File: config.mk
export PLATFORM = asap7
export DESIGN_NAME = muldiv_seq
export DESIGN_NICKNAME = d
export VERILOG_FILES = /design/src/rtl/muldiv_seq.sv
export SDC_FILE = /design/constraint.sdc
export NUM_CORES = 1
export LEC_CHECK = 0
export BUFFER_PORTS_ARGS = -buffer_cell BUFx4_ASAP7_75t_R
export CORE_MARGIN = 2
export CORE_UTILIZATION = 40
export CORNER = WC
export CTS_CLUSTER_DIAMETER = 25
export CTS_CLUSTER_SIZE = 20
export DETAILED_ROUTE_END_ITERATION = 12
export GPL_ROUTABILITY_DRIVEN = 0
export MAX_ROUTING_LAYER = M5
export SETUP_SLACK_MARGIN = 10.0
export SLEW_MARGIN = 20
export SYNTH_ARGS = -nofsm -noshare
export SYNTH_HDL_FRONTEND = slang
export SYNTH_SLANG_ARGS = --single-unit
File: constraint.sdc
# times in ps, capacitances in fF
create_clock -name i_clk -period 1124 [get_ports i_clk]
set_input_delay 0 -clock i_clk [delete_from_list [all_inputs] [get_ports i_clk]]
set_output_delay 0 -clock i_clk [all_outputs]
set_load 2 [all_outputs]
File: src/rtl/muldiv_seq.sv
// Iterative unsigned MULTU/DIVU sequencer owning the architectural HI/LO pair.
// Radix-2 shift-add multiply, restoring shift-subtract divide, WIDTH cycles each.
module muldiv_seq #(
    parameter int unsigned WIDTH = 32
) (
    input  logic             i_clk,
    input  logic             i_rst_n,
    input  logic             i_con_Start,
    input  logic             i_con_Op,
    input  logic [WIDTH-1:0] i_data_A,
    input  logic [WIDTH-1:0] i_data_B,
    input  logic             i_con_MtHi,
    input  logic             i_con_MtLo,
    input  logic             i_con_Flush,
    output logic             o_con_Busy,
    output logic             o_con_Done,
    output logic [WIDTH-1:0] o_data_Hi,
    output logic [WIDTH-1:0] o_data_Lo
);

    localparam int unsigned CW = (WIDTH > 2) ? $clog2(WIDTH) : 1;
    localparam int unsigned PW = 2 * WIDTH;

    typedef enum logic [1:0] {
        S_IDLE = 2'd0,
        S_RUN  = 2'd1,
        S_DONE = 2'd2
    } state_t;

    state_t           state_q, state_d;
    logic             op_q, op_d;
    logic [PW-1:0]    p_q, p_d;
    logic [WIDTH-1:0] m_q, m_d;
    logic [WIDTH:0]   r_q, r_d;
    logic [WIDTH-1:0] q_q, q_d;
    logic [WIDTH-1:0] dv_q, dv_d;
    logic [CW-1:0]    count_q, count_d;
    logic [WIDTH-1:0] hi_q, hi_d;
    logic [WIDTH-1:0] lo_q, lo_d;
    logic             busy_q, done_q;

    logic [WIDTH:0]   mul_sum;
    logic [PW-1:0]    p_step;
    logic [WIDTH:0]   r_shift;
    logic             div_ge;
    logic [WIDTH:0]   r_step;
    logic [WIDTH-1:0] q_step;
    logic             accept;

    // One iteration of each loop, evaluated every cycle from the working registers
    always_comb begin
        mul_sum = {1'b0, p_q[PW-1:WIDTH]} + (p_q[0] ? {1'b0, m_q} : {(WIDTH+1){1'b0}});
        p_step  = {mul_sum, p_q[WIDTH-1:1]};
        r_shift = {r_q[WIDTH-1:0], q_q[WIDTH-1]};
        div_ge  = (r_shift >= {1'b0, dv_q});
        r_step  = div_ge ? (r_shift - {1'b0, dv_q}) : r_shift;
        q_step  = {q_q[WIDTH-2:0], div_ge};
    end

    assign accept = i_con_Start && !i_con_Flush && (state_q != S_RUN);

    // Next-state and next-datapath logic
    always_comb begin
        state_d = state_q;
        op_d    = op_q;
        p_d     = p_q;
        m_d     = m_q;
        r_d     = r_q;
        q_d     = q_q;
        dv_d    = dv_q;
        count_d = count_q;
        hi_d    = hi_q;
        lo_d    = lo_q;

        case (state_q)
            S_RUN: begin
                if (i_con_Flush) begin
                    state_d = S_IDLE;
                end else begin
                    p_d     = p_step;
                    r_d     = r_step;
                    q_d     = q_step;
                    count_d = count_q - CW'(1);
                    if (count_q == '0) begin
                        state_d = S_DONE;
                        if (op_q) begin
                            hi_d = r_step[WIDTH-1:0];
                            lo_d = q_step;
                        end else begin
                            hi_d = p_step[PW-1:WIDTH];
                            lo_d = p_step[WIDTH-1:0];
                        end
                    end
                end
            end
            default: begin
                state_d = S_IDLE;
                if (accept) begin
                    op_d = i_con_Op;
                    if (i_con_Op && (i_data_B == '0)) begin
                        // Divide by zero resolves immediately
                        state_d = S_DONE;
                        hi_d    = i_data_A;
                        lo_d    = '1;
                    end else begin
                        state_d = S_RUN;
                        p_d     = {{WIDTH{1'b0}}, i_data_A};
                        m_d     = i_data_B;
                        r_d     = '0;
                        q_d     = i_data_A;
                        dv_d    = i_data_B;
                        count_d = CW'(WIDTH - 1);
                    end
                end else begin
                    if (i_con_MtHi) hi_d = i_data_A;
                    if (i_con_MtLo) lo_d = i_data_A;
                end
            end
        endcase
    end

    always_ff @(posedge i_clk or negedge i_rst_n) begin
        if (!i_rst_n) begin
            state_q <= S_IDLE;
            op_q    <= 1'b0;
            p_q     <= '0;
            m_q     <= '0;
            r_q     <= '0;
            q_q     <= '0;
            dv_q    <= '0;
            count_q <= '0;
            hi_q    <= '0;
            lo_q    <= '0;
            busy_q  <= 1'b0;
            done_q  <= 1'b0;
        end else begin
            state_q <= state_d;
            op_q    <= op_d;
            p_q     <= p_d;
            m_q     <= m_d;
            r_q     <= r_d;
            q_q     <= q_d;
            dv_q    <= dv_d;
            count_q <= count_d;
            hi_q    <= hi_d;
            lo_q    <= lo_d;
            busy_q  <= (state_d == S_RUN);
            done_q  <= (state_d == S_DONE);
        end
    end

    assign o_con_Busy = busy_q;
    assign o_con_Done = done_q;
    assign o_data_Hi  = hi_q;
    assign o_data_Lo  = lo_q;

endmodule

---- After elaboration in Yosys (flattened, before gate mapping) ----
Index checks and enable logic that the tools add are counted.
word-level totals
  bits in registers ....................... 234
  bits of input ports ..................... 71
  output and inout bits ................... 66
  logic and storage cells ................. 76
cells by class
  $add $sub $neg .......................... 3
  magnitude comparators ................... 1
  eq/ne operators ......................... 8
  mux-type cells .......................... 37
  bitwise gates (word level) .............. 2
  reductions and logical operators ........ 14
operators with widths
  operator             number
  $mux 32              24
  $mux 64              4
  $add 32x32->33       1
  $ge 33x32->1         1
  $logic_not 32->1     1
  $sub 32x32->32       1
  $mux 5               4
  $mux 2               5
  $reduce_and 4->1     2
  $reduce_and 3->1     2
  $reduce_bool 3->1    2
  $logic_not 5->1      1
  $sub 5x1->5 const B  1
  $eq 2x1->1 const B   2
  $ne 2x1->1 const B   2
  $ne 2x2->1 const B   2
  $logic_and 1x1->1    3
  $ne 3x1->1 const B   1
  $eq 2x2->1 const B   1
  $not 1->1            2
  $reduce_and 2->1     1
  $reduce_bool 2->1    1
  $logic_not 1->1      1

---- Longest topological paths before layout ----
Gate-level depths: netlist of the first run.
  depth after elaboration ................. 6
  mapped depth ............................ 18
  depth with buffers taken out ............ 12

---- Least setup slack after synthesis of the first run ----
No wires, ideal clock.
  path kind ............................... flip-flop to flip-flop
  from .................................... reg p_q[0]
  to ...................................... reg hi_q[17], in the netlist o_data_Hi[17]
  library setup time ...................... 33.3 ps
  data arrival time ....................... 944.1 ps
  required time ........................... 1090.7 ps
  path slack .............................. 146.6 ps
  stages on the path, launching flop included .. 19
  path buffers ............................ 6
  clock period less this slack ............ 977.4 ps
  path through ............................ DFFASRHQNx1 -> BUFx2 -> BUFx3 -> BUFx2 -> BUFx2 -> BUFx2 -> OR3x1 -> FAx1 -> INVx1 -> OA21x2 -> OR3x1 -> AO33x2 -> AO21x1 -> OR3x1 -> OA21x2 -> XNOR2x2 -> AO21x1 -> OA211x2 -> BUFx2
on the way
  word-level cells in the longest chain between the ends .. 6
ends and longest elaborated chain
  element                   line  text
  start: declaration        32    logic [PW-1:0] p_q, p_d;
  start signal: assignment  139   p_q <= p_d;
  $mux 32                   52    mul_sum = {1'b0, p_q[PW-1:WIDTH]} + (p_q[0] ? {1'b0, m_q} : {(WIDTH+1){1'b0}});
  $add 32x32->33            52
  $mux 32                   86    if (op_q) begin
  $mux 32                   84    if (count_q == '0) begin
  $mux 32                   77    if (i_con_Flush) begin
  $mux 32                   75    case (state_q)
  end signal: assignment    145   hi_q <= hi_d;
  end: declaration          38    logic [WIDTH-1:0] hi_q, hi_d;
Every way passes these cells. The select of a mux whose other input is x is not followed.
A chain may end at the register's enable or synchronous reset.

---- Final worst setup path of the first run ----
  from .................................... reg dv_q[12]
  to ...................................... reg hi_q[24], in the netlist o_data_Hi[24]
on the way
  word-level cells in the longest chain between the ends .. 6
  elaborated cells on any way between the ends .. 9
  classes of those cells .................. add/sub (2); order compare (1); mux (6)
ends and longest elaborated chain
  element                                    line  text
  start: declaration                         36    logic [WIDTH-1:0] dv_q, dv_d;
  start signal: assignment                   143   dv_q <= dv_d;
  $mux 32 (tied with other cells)            --
  $add 32x32->33 or $mux 32 (tied branches)  --
  $mux 32 (*)                                86
  $mux 32 (*)                                84
  $mux 32 (*)                                77
  $mux 32 (*)                                75
Every way passes the cells marked *; elsewhere a longest branch is shown, timed or not. The select of a mux whose other input is x is not followed.

==> results of run 1 <==
## critical path, delay by kind of cell (launching register included)
| family | cells | cell delay (ps) |
|---|---|---|
| DFF | 1 | 163 |
| xor gates and xnor gates | 1 | 77 |
| buffers and inverters | 1 | 109 |
| AOI/OAI and AO/OA | 3 | 168 |
| and+or+nand+nor | 6 | 356 |
## routing by layer
layer / wire [um] / vias to the layer above / global-route usage, %
M2: 3040 / 12600 / 24.0
M6: 0 / 0 / -
M3: 3750 / 1620 / 19.5
M7: 0 / - / -
M5: 176 / 0 / 1.40
M4: 779 / 158 / 1.73
M1: - / 7989 / -
## layout make-up
| cell class | count | area, um^2 |
|---|---|---|
| fill | 3561 | 364 |
| multi-input combinational | 1442 | 161 |
| sequential | 232 | 87.9 |
| timing repair buffer | 383 | 34.6 |
| inverter | 233 | 10.2 |
| tie | 232 | 10.1 |
| tap | 241 | 7.03 |
| clock buffer | 15 | 4.37 |
| clock inverter | 1 | 0.321 |
## how the worst max path moves through the flow
| stage | from | slack (ps) | to | cells after the start |
|---|---|---|---|---|
| 2_1_floorplan | p_q[0] | 147 | o_data_Hi[17] | 18 |
| 3_3_place_gp | dv_q[18] | 242 | o_data_Hi[24] | 11 |
| 3_5_place_dp | dv_q[12] | 224 | o_data_Hi[24] | 11 |
| 4_1_cts | dv_q[12] | 218 | o_data_Hi[24] | 11 |
| 5_1_grt | dv_q[12] | 188 | o_data_Hi[24] | 11 |
| 6_report | dv_q[12] | 206 | o_data_Hi[24] | 11 |
## where the power goes
part	leakage, nW	internal, mW	switching [mW]	total (mW)
combinational	2700	0.326	0.332	0.661
sequential	522	0.227	0.0623	0.290
clock	96.7	0.0648	0.0667	0.132
## flip-flops by register name (all words and copies together) (netlist names)
name,flops
dv_q,32
count_q,5
r_q,32
state_q,1
p_q,64
o_con_Done,1
op_q,1
q_q,32
o_data_Lo,32
o_data_Hi,32
## kinds of logic after synthesis
| kind of cell | after synthesis |
|---|---|
| AOI/OAI and AO/OA | 664 |
| other | 1 |
| adders and majority gates | 34 |
| xor gates and xnor gates | 149 |
| and+or+nand+nor | 595 |
| DFF | 232 |
| buffers and inverters | 459 |
## Yosys cell counts (6+ instances only)
cell,number,area [um^2]
AND2x2,74,6.47
AND3x1,49,4.29
AND4x1,20,2.04
AO21x1,215,18.8
AO221x1,23,3.35
AO22x1,10,1.31
AO32x1,112,13.1
AO33x2,6,0.875
AOI21x1,28,3.27
BUFx2,185,13.5
BUFx3,31,2.71
BUFx6f,6,0.875
DFFASRHQNx1,232,87.9
INVx1,231,10.1
MAJx2,32,4.20
NAND2x1,119,10.4
NAND3x1,10,1.60
NOR2x1,136,11.9
OA211x2,52,6.07
OA21x2,78,7.96
OA22x2,40,5.83
OA31x2,22,4.81
OAI21x1,30,3.50
OAI22x1,20,2.92
OR2x2,42,3.67
OR3x1,85,7.44
OR4x1,30,3.06
OR5x1,17,1.98
XNOR2x1,9,1.57
XNOR2x2,134,21.5
XOR2x2,6,0.962
## cell usage in the layout, fill, tap and decap left out, types with 23 or more instances in the layout
| master | n |
|---|---|
| AND2x2 | 74 |
| AND3x1 | 49 |
| AO21x1 | 215 |
| AO221x1 | 23 |
| AO32x1 | 112 |
| AOI21x1 | 28 |
| BUFx2 | 218 |
| BUFx4 | 135 |
| DFFASRHQNx1 | 232 |
| INVx1 | 230 |
| MAJx2 | 32 |
| NAND2x1 | 119 |
| NOR2x1 | 136 |
| OA211x2 | 52 |
| OA21x2 | 78 |
| OA22x2 | 40 |
| OAI21x1 | 30 |
| OR2x2 | 42 |
| OR3x1 | 85 |
| OR4x1 | 30 |
| TIEHIx1 | 232 |
| XNOR2x2 | 134 |
==> out/results.ini, run 1 <==
[run_status]
outcome = finished, violations left
violations = negative hold slack

[floorplanning]
die_w_um = 30.3
core_area_um2 = 679
initial_core_util_pct = 40.7
placementRows = 96
die_h_um = 30.3
dieArea_um2 = 917
top_level_ports = 137

[timing]
setup_slack_ps = 206
setup_viol = 0
whs_ps = -5.14
maxSlewViolCount = 0
relSlewSlack_pct = 25.7
period_needed_ps = 918
rsz0062_at_grt = no
clock_skew_ps = 11.5
fmax_mhz = 1090
hold_violations = 3
tns_ps = 0
tightestPinTransition_ps = 238
fin_crit_sh_pct = 81.7

[setup_path]
r2r-start = dv_q[12]
worstSetupStartpointType = register
cp_max_fo = 21
critical-path-slowest-cell = DFFASRHQNx1
critPathKind = reg2reg
end_kind = register
crit_top_cell = AND3x1
critical-path-max-stage-delay_ps = 163
path_cells = XNOR2x2, AND4x1, AND3x1, AND5x1, AO221x1, AO21x2, OR3x1, BUFx2, AND2x2, AND3x1, OA31x2
r2r_cells = 11
r2r_setup_slack_ps = 206
worst_ep_arrival_time_ps = 1002
critPathRequiredTime_ps = 1208
timing.rr.end = o_data_Hi[24]

[synth]
syn_avg_cell_area_um2 = 0.130
syn-instance-count = 2134
synth_fa_ha_area_share_pct = 1.67
synth-seq-cells = 232
synth_compound_area_share_pct = 28.0
syn-cell-area_um2 = 276
synth_flop_cell = DFFASRHQNx1
synth_seq_area_share_pct = 31.8
synthSimpleGateAreaFrac_pct = 19.8
synth_comb_area_leader = compound AO/OA/AOI/OAI gates
yosys_warnings = 1
synthArstFlopShare_pct = 100
synth-xor-area-share_pct = 8.69
synth_cell_types = 50

[global_routing]
grt_overflow = 0
grt_pass1_vias = 19300
grt_max_degree = 104
grt_pass1_wl_um = 11500
track_usage_pct = 12.5

[power]
total_power_mw = 1.08
irDropWorstVdd_v = 0.00129
p_per_area_nw_per_um2 = 3430
p_leak_nw = 3320

[placed_design]
io_buffers = 136
dp_hpwl_um = 5650
placed_area_um2 = 294
dp_cells = 2556
place_ws_ps = 224

[drt]
routed_wl_um = 7750
drcViolationCount = 0
ant_nets = 0
drtIter0Drc = 618
routed_via_density = 8.06
routedWlPerCell_um = 2.79
dr.pass1.iters = 4
dr_total_vias = 22400

[layout]
nets = 2612
syn2layout_area_growth_pct = 14.0
n_antenna_cell = 0
fin_cells = 2779
design_area_um2 = 315
utilization_pct = 46.4
drive_above_1_share_pct = 35.8

[clock_tree]
root_buffer = BUFx8
postCtsSetupRepairBufs = 0
path_clk_slew_ps = 22
h-tree-depth = 1
clockBufferDepth = 3
postCtsHoldBufs = 195
clkSinkCount = 232
insertion_delay_ps = 121
cts-buffers-inserted = 15
cts_tree = built

[run]
max_cap_violations = 0

[min_path]
holdCritPathClass = in2async

(Power assumes the default switching activity.)
==> run 2, diff against run 1 <==
==> constraint.sdc (replaced) <==
# times in ps, capacitances in fF
create_clock -name i_clk -period 748 [get_ports i_clk]
set_input_delay 0 -clock i_clk [delete_from_list [all_inputs] [get_ports i_clk]]
set_output_delay 0 -clock i_clk [all_outputs]
set_load 2 [all_outputs]
==> out/results.ini, run 2 (synthesized netlist as in run 1, its figures left out) <==
[run_status]
outcome = complete, no violations  ; was finished, violations left

[clock_tree]
path_clk_slew_ps = 23  ; was 22 ps
insertion_delay_ps = 122  ; was 121 ps
h-tree-depth = 1  ; unchanged
clockBufferDepth = 3  ; unchanged
clkSinkCount = 232  ; unchanged
root_buffer = BUFx8  ; unchanged
cts-buffers-inserted = 15  ; unchanged
cts_tree = built  ; unchanged

[timing]
relSlewSlack_pct = 20.7  ; was 25.7%
maxSlewViolCount = 0  ; unchanged
hold_violations = 0  ; was 3
fin_crit_sh_pct = 97.2  ; was 81.7%
setup_viol = 0  ; unchanged
whs_ps = 0.968  ; was -5.14 ps
clock_skew_ps = 11.8  ; was 11.5 ps
rsz0062_at_grt = no  ; unchanged
fmax_mhz = 1380  ; was 1090 MHz
period_needed_ps = 727  ; was 918 ps
tightestPinTransition_ps = 254  ; was 238 ps

[global_routing]
grt_pass1_wl_um = 11500  ; about the same
track_usage_pct = 12.6  ; was 12.5%
grt_overflow = 0  ; unchanged
grt_pass1_vias = 19700  ; was 19300
grt_max_degree = 77  ; was 104

[setup_path]
r2r_setup_slack_ps = 21  ; was 206 ps
worst_ep_arrival_time_ps = 833  ; was 1002 ps
worstSetupStartpointType = register  ; unchanged
r2r-start = p_q[0]  ; was dv_q[12]
r2r_cells = 13  ; was 11
critical-path-max-stage-delay_ps = 105  ; was 163 ps
critPathKind = reg2reg  ; unchanged
crit_path_start = p_q[0]  ; was dv_q[12]
timing.rr.end = o_data_Hi[20]  ; was o_data_Hi[24]
critical-path-slowest-cell = DFFASRHQNx1  ; unchanged
critPathRequiredTime_ps = 854  ; was 1208 ps
crit_top_cell = BUFx2  ; was AND3x1
path_cells = BUFx6f, BUFx12f, BUFx2, OR4x1, AND3x1, OR2x2, OR3x1, NAND3x1, BUFx2, XNOR2x2, NAND2x1, OAI21x1, OA211x2  ; was XNOR2x2, AND4x1, AND3x1, AND5x1, AO221x1, AO21x2, OR3x1, BUFx2, AND2x2, AND3x1, OA31x2
end_kind = register  ; unchanged
cp_max_fo = 41  ; was 21

[layout]
n_antenna_cell = 0  ; unchanged
drive_above_1_share_pct = 37.4  ; was 35.8%
top_register = p_q  ; unchanged
largest_reg_flops = 64  ; unchanged
nets = 2674  ; was 2612
final_cell_mix = BUFx2 (266), DFFASRHQNx1 (232), TIEHIx1 (232), INVx1 (230), AO21x1 (214)  ; was DFFASRHQNx1 (232), TIEHIx1 (232), INVx1 (230), BUFx2 (218), AO21x1 (215)
final_common_cell = BUFx2
syn2layout_area_growth_pct = 15.5  ; was 14.0%
utilization_pct = 47.0  ; was 46.4%

[run]
max_cap_violations = 0  ; unchanged

[drt]
routed_wl_um = 7720  ; was 7750 um
drcViolationCount = 0  ; unchanged
drtIter0Drc = 670  ; was 618
wl_m4_um = 831  ; was 779 um
routed_via_density = 7.90  ; was 8.06
routed-wl-m3_um = 3730  ; was 3750 um
routedWlPerCell_um = 2.72  ; was 2.79 um
dr_total_vias = 22400  ; about the same
wl_m2_um = 3010  ; was 3040 um
highest_layer = M5  ; unchanged
dr.pass1.iters = 4  ; unchanged
ant_nets = 0  ; unchanged

[power]
p_leak_nw = 3380  ; was 3320 nW
p_per_area_nw_per_um2 = 5180  ; was 3430 nW/um^2
irDropWorstVdd_v = 0.00181  ; was 0.00129 V

[placed_design]
dp_hpwl_um = 5790  ; was 5650 um
io_buffers = 136  ; unchanged

[floorplanning]
dieArea_um2 = 917  ; unchanged
die_h_um = 30.3  ; unchanged
top_level_ports = 137  ; unchanged
core_area_um2 = 679  ; unchanged
placementRows = 96  ; unchanged
initial_core_util_pct = 40.7  ; unchanged
die_w_um = 30.3  ; unchanged

[min_path]
holdCritPathClass = in2async  ; unchanged

[run 2: final cells by class]
type | instances | area, um^2
Inverter | 233 | 10.2
Clock inverter | 1 | 0.321
Fill cell | 3549 | 359
Sequential cell | 232 | 87.9
Tie cell | 232 | 10.1
Multi-Input combinational cell | 1442 | 161
Tap cell | 241 | 7.03
Clock buffer | 15 | 4.37
Timing Repair Buffer | 445 | 38.7
[run 2: worst max path at each step]
stage / slack, ps / to / cells past startpoint
2_1_floorplan: -99 / o_data_Hi[31] / 18
3_3_place_gp: 36 / o_data_Hi[31] / 12
3_5_place_dp: 30 / o_data_Hi[31] / 12
4_1_cts: 20 / o_data_Hi[31] / 12
5_1_grt: 10 / o_data_Hi[31] / 12
6_report: 21 / o_data_Hi[20] / 13
[run 2: critical path: cells and delay by family, from the launching register on]
family | cells | cell delay [ps]
compound gates | 2 | 86
xor+xnor | 1 | 57
buf+inv | 4 | 202
flops | 1 | 105
simple gates | 6 | 242
[run 2: layer usage]
layer | up-vias | track usage (%)
M1 | 8110 | -
M2 | 12700 | 24.0
M3 | 1486 | 19.5
M4 | 119 | 2.12
M5 | 0 | 1.29
M6 | 0 | -
M7 | - | -
[run 2: stage by stage]
| step | cell area (um^2) | setup slack, ps | TNS, ps | total power [mW] | cells |
|---|---|---|---|---|---|
| 3_5_place_dp | 298 | 29.8 | 0 | 1.42 | 2611 |
| 5_1_grt | 319 | 10.3 | 0 | 1.71 | 2841 |
| 6_report | 319 | 21.1 | 0 | 1.65 | 2841 |
| 2_1_floorplan | 288 | -99.1 | -1384 | 1.27 | 2365 |
| 3_3_place_gp | 298 | 36.2 | 0 | 1.42 | 2611 |
| 4_1_cts | 318 | 20.2 | 0 | 1.64 | 2828 |
[run 2: what timing repair did]
| action | 4_1_cts | 5_1_grt |
|---|---|---|
| hold buffers | 201 | 2 |
| setup buffers | 0 | 5 |
| setup endpoints to repair | 0 | 12 |
| endpoints found under the hold margin | 270 | 2 |
[run 2: report_power, final]
group / leakage, nW / switching, mW / internal (mW)
registers: 522 / 0.0739 / 0.341
clock network: 96.7 / 0.101 / 0.0974
logic: 2760 / 0.529 / 0.508
==> run 3, diff against run 2 <==
--- a/config.mk
+++ b/config.mk
@@ -6,13 +6,14 @@
 export NUM_CORES = 1
 export LEC_CHECK = 0
 export BUFFER_PORTS_ARGS = -buffer_cell BUFx4_ASAP7_75t_R
+export CORE_ASPECT_RATIO = 1.75
 export CORE_MARGIN = 2
 export CORE_UTILIZATION = 40
 export CORNER = WC
 export CTS_CLUSTER_DIAMETER = 25
 export CTS_CLUSTER_SIZE = 20
 export DETAILED_ROUTE_END_ITERATION = 12
-export GPL_ROUTABILITY_DRIVEN = 0
+export GPL_ROUTABILITY_DRIVEN = 1
 export MAX_ROUTING_LAYER = M5
 export SETUP_SLACK_MARGIN = 10.0
 export SLEW_MARGIN = 20
==> out/results.ini, run 3 (synthesized netlist as in run 1, its figures left out) <==
[drt]
routed_wl_um = 8080  ; was 7720 um
dr.pass1.iters = 6  ; was 4
routed_via_density = 7.81  ; was 7.90
ant_nets = 0  ; unchanged
dr_total_vias = 22400  ; about the same
drtIter0Drc = 622  ; was 670
drcViolationCount = 0  ; unchanged
routedWlPerCell_um = 2.82  ; was 2.72 um

[setup_path]
critPathRequiredTime_ps = 832  ; was 854 ps
timing.rr.end = o_data_Hi[28]  ; was o_data_Hi[20]
critPathKind = reg2reg  ; unchanged
cp_max_fo = 28  ; was 41
end_kind = register  ; unchanged
worstSetupStartpointType = register  ; unchanged
r2r_setup_slack_ps = 6  ; was 21 ps
r2r_cells = 12  ; was 13
worst_ep_arrival_time_ps = 826  ; was 833 ps
r2r-start = p_q[0]  ; unchanged

[clock_tree]
cts_tree = built  ; unchanged
insertion_delay_ps = 122  ; about the same
cts-buffers-inserted = 15  ; unchanged
h-tree-depth = 1  ; unchanged
path_clk_slew_ps = 22  ; was 23 ps
root_buffer = BUFx8  ; unchanged
clkSinkCount = 232  ; unchanged
clockBufferDepth = 3  ; unchanged

[run_status]
outcome = complete, no violations  ; unchanged

[timing]
fmax_mhz = 1350  ; was 1380 MHz
hold_violations = 0  ; unchanged
fin_crit_sh_pct = 99.2  ; was 97.2%
period_needed_ps = 742  ; was 727 ps
rsz0062_at_grt = yes  ; was no
tightestPinTransition_ps = 243  ; was 254 ps
setup_viol = 0  ; unchanged
relSlewSlack_pct = 24.2  ; was 20.7%
maxSlewViolCount = 0  ; unchanged
whs_ps = 4.77  ; was 0.968 ps
setup_slack_ps = 5.93  ; was 21.1 ps
clock_skew_ps = 12.2  ; was 11.8 ps

[global_routing]
track_usage_pct = 13.1  ; was 12.6%
grt_pass1_wl_um = 11800  ; was 11500 um
grt_overflow = 0  ; unchanged
grt_pass1_vias = 20200  ; was 19700
grt_max_degree = 109  ; was 77

[power]
total_power_mw = 1.67  ; was 1.65 mW
p_per_area_nw_per_um2 = 5200  ; was 5180 nW/um^2
irDropWorstVdd_v = 0.00176  ; was 0.00181 V
p_leak_nw = 3410  ; was 3380 nW

[min_path]
hold_end = o_data_Hi[16]
min_path_cells = 4
holdCritPathClass = in2reg  ; was in2async
hold_start = i_data_A[16]

[placed_design]
place_ws_ps = -4.87  ; was 29.8 ps
dp_cells = 2632  ; was 2611
place_congestion = 0.716
dp_hpwl_um = 6110  ; was 5790 um
io_buffers = 136  ; unchanged

[layout]
syn2layout_area_growth_pct = 16.2  ; was 15.5%
drive_above_1_share_pct = 37.8  ; was 37.4%
final_common_cell = BUFx2  ; unchanged
utilization_pct = 46.9  ; was 47.0%
final_cell_mix = BUFx2 (278), DFFASRHQNx1 (232), TIEHIx1 (232), INVx1 (229), AO21x1 (213)  ; was BUFx2 (266), DFFASRHQNx1 (232), TIEHIx1 (232), INVx1 (230), AO21x1 (214)
top_register = p_q  ; unchanged
fin_cells = 2868  ; was 2841
largest_reg_flops = 64  ; unchanged
n_antenna_cell = 0  ; unchanged
nets = 2686  ; was 2674

[floorplanning]
die_h_um = 38.8  ; was 30.3 um
top_level_ports = 137  ; unchanged
die_w_um = 23.9  ; was 30.3 um
core_area_um2 = 685  ; was 679 um^2
placementRows = 128  ; was 96
initial_core_util_pct = 40.4  ; was 40.7%
dieArea_um2 = 926  ; was 917 um^2

[run]
max_cap_violations = 0  ; unchanged

run 3: layout make-up:
cell class	instances	area (um^2)
clock buffers	15	4.37
multi-input cells	1442	161
clock inverters	1	0.321
tie cells	232	10.1
flip-flops and latches	232	87.9
repair buffers	457	39.9
well taps	256	7.46
inverters	233	10.3
fillers	3590	364
run 3: what timing repair did:
action | 4_1_cts | 5_1_grt
setup buffers | 5 | 13
endpoints found under the hold margin | 233 | 1
pin swaps | 3 | 24
setup endpoints to repair | 4 | 18
hold buffers | 195 | 1
gates cloned | 0 | 1
run 3: stage by stage:
stage | instance area, um^2 | setup TNS, ps
3_3_place_gp | 299 | 0
3_5_place_dp | 299 | -4.87
2_1_floorplan | 288 | -1384
4_1_cts | 319 | 0
5_1_grt | 321 | -8.87
6_report | 321 | 0
run 3: power by group:
group | switching, mW | leakage, nW | internal [mW]
combinational | 0.539 | 2790 | 0.518
sequential | 0.0723 | 522 | 0.341
clock | 0.100 | 96.7 | 0.0974
run 3: how the worst max path moves through the flow:
stage / endpoint / cells past startpoint / startpoint
2_1_floorplan: o_data_Hi[31] / 18 / p_q[0]
3_3_place_gp: o_data_Hi[30] / 13 / p_q[0]
3_5_place_dp: o_data_Hi[30] / 13 / p_q[0]
4_1_cts: o_data_Hi[30] / 13 / p_q[0]
5_1_grt: o_data_Hi[13] / 13 / p_q[0]
6_report: o_data_Hi[28] / 12 / p_q[0]
run 3: critical path: stages (launching register included):
cell and delay, ps:
DFFASRHQNx1 95, BUFx3 43, BUFx10 44, BUFx6f 48, OR5x1 79, AND3x1 38
OR4x1 61, OR3x1 52, NAND3x1 50, AO221x1 58, XNOR2x2 59, OAI21x1 18
OA211x2 44
run 3: metal layers:
metal,GRT usage [%],vias up,wire (um)
M2,20.7,12600,2670
M1,-,8134,-
M6,-,0,0
M3,23.3,1493,4400
M7,-,-,0
M5,2.81,0,332
M4,1.29,170,683
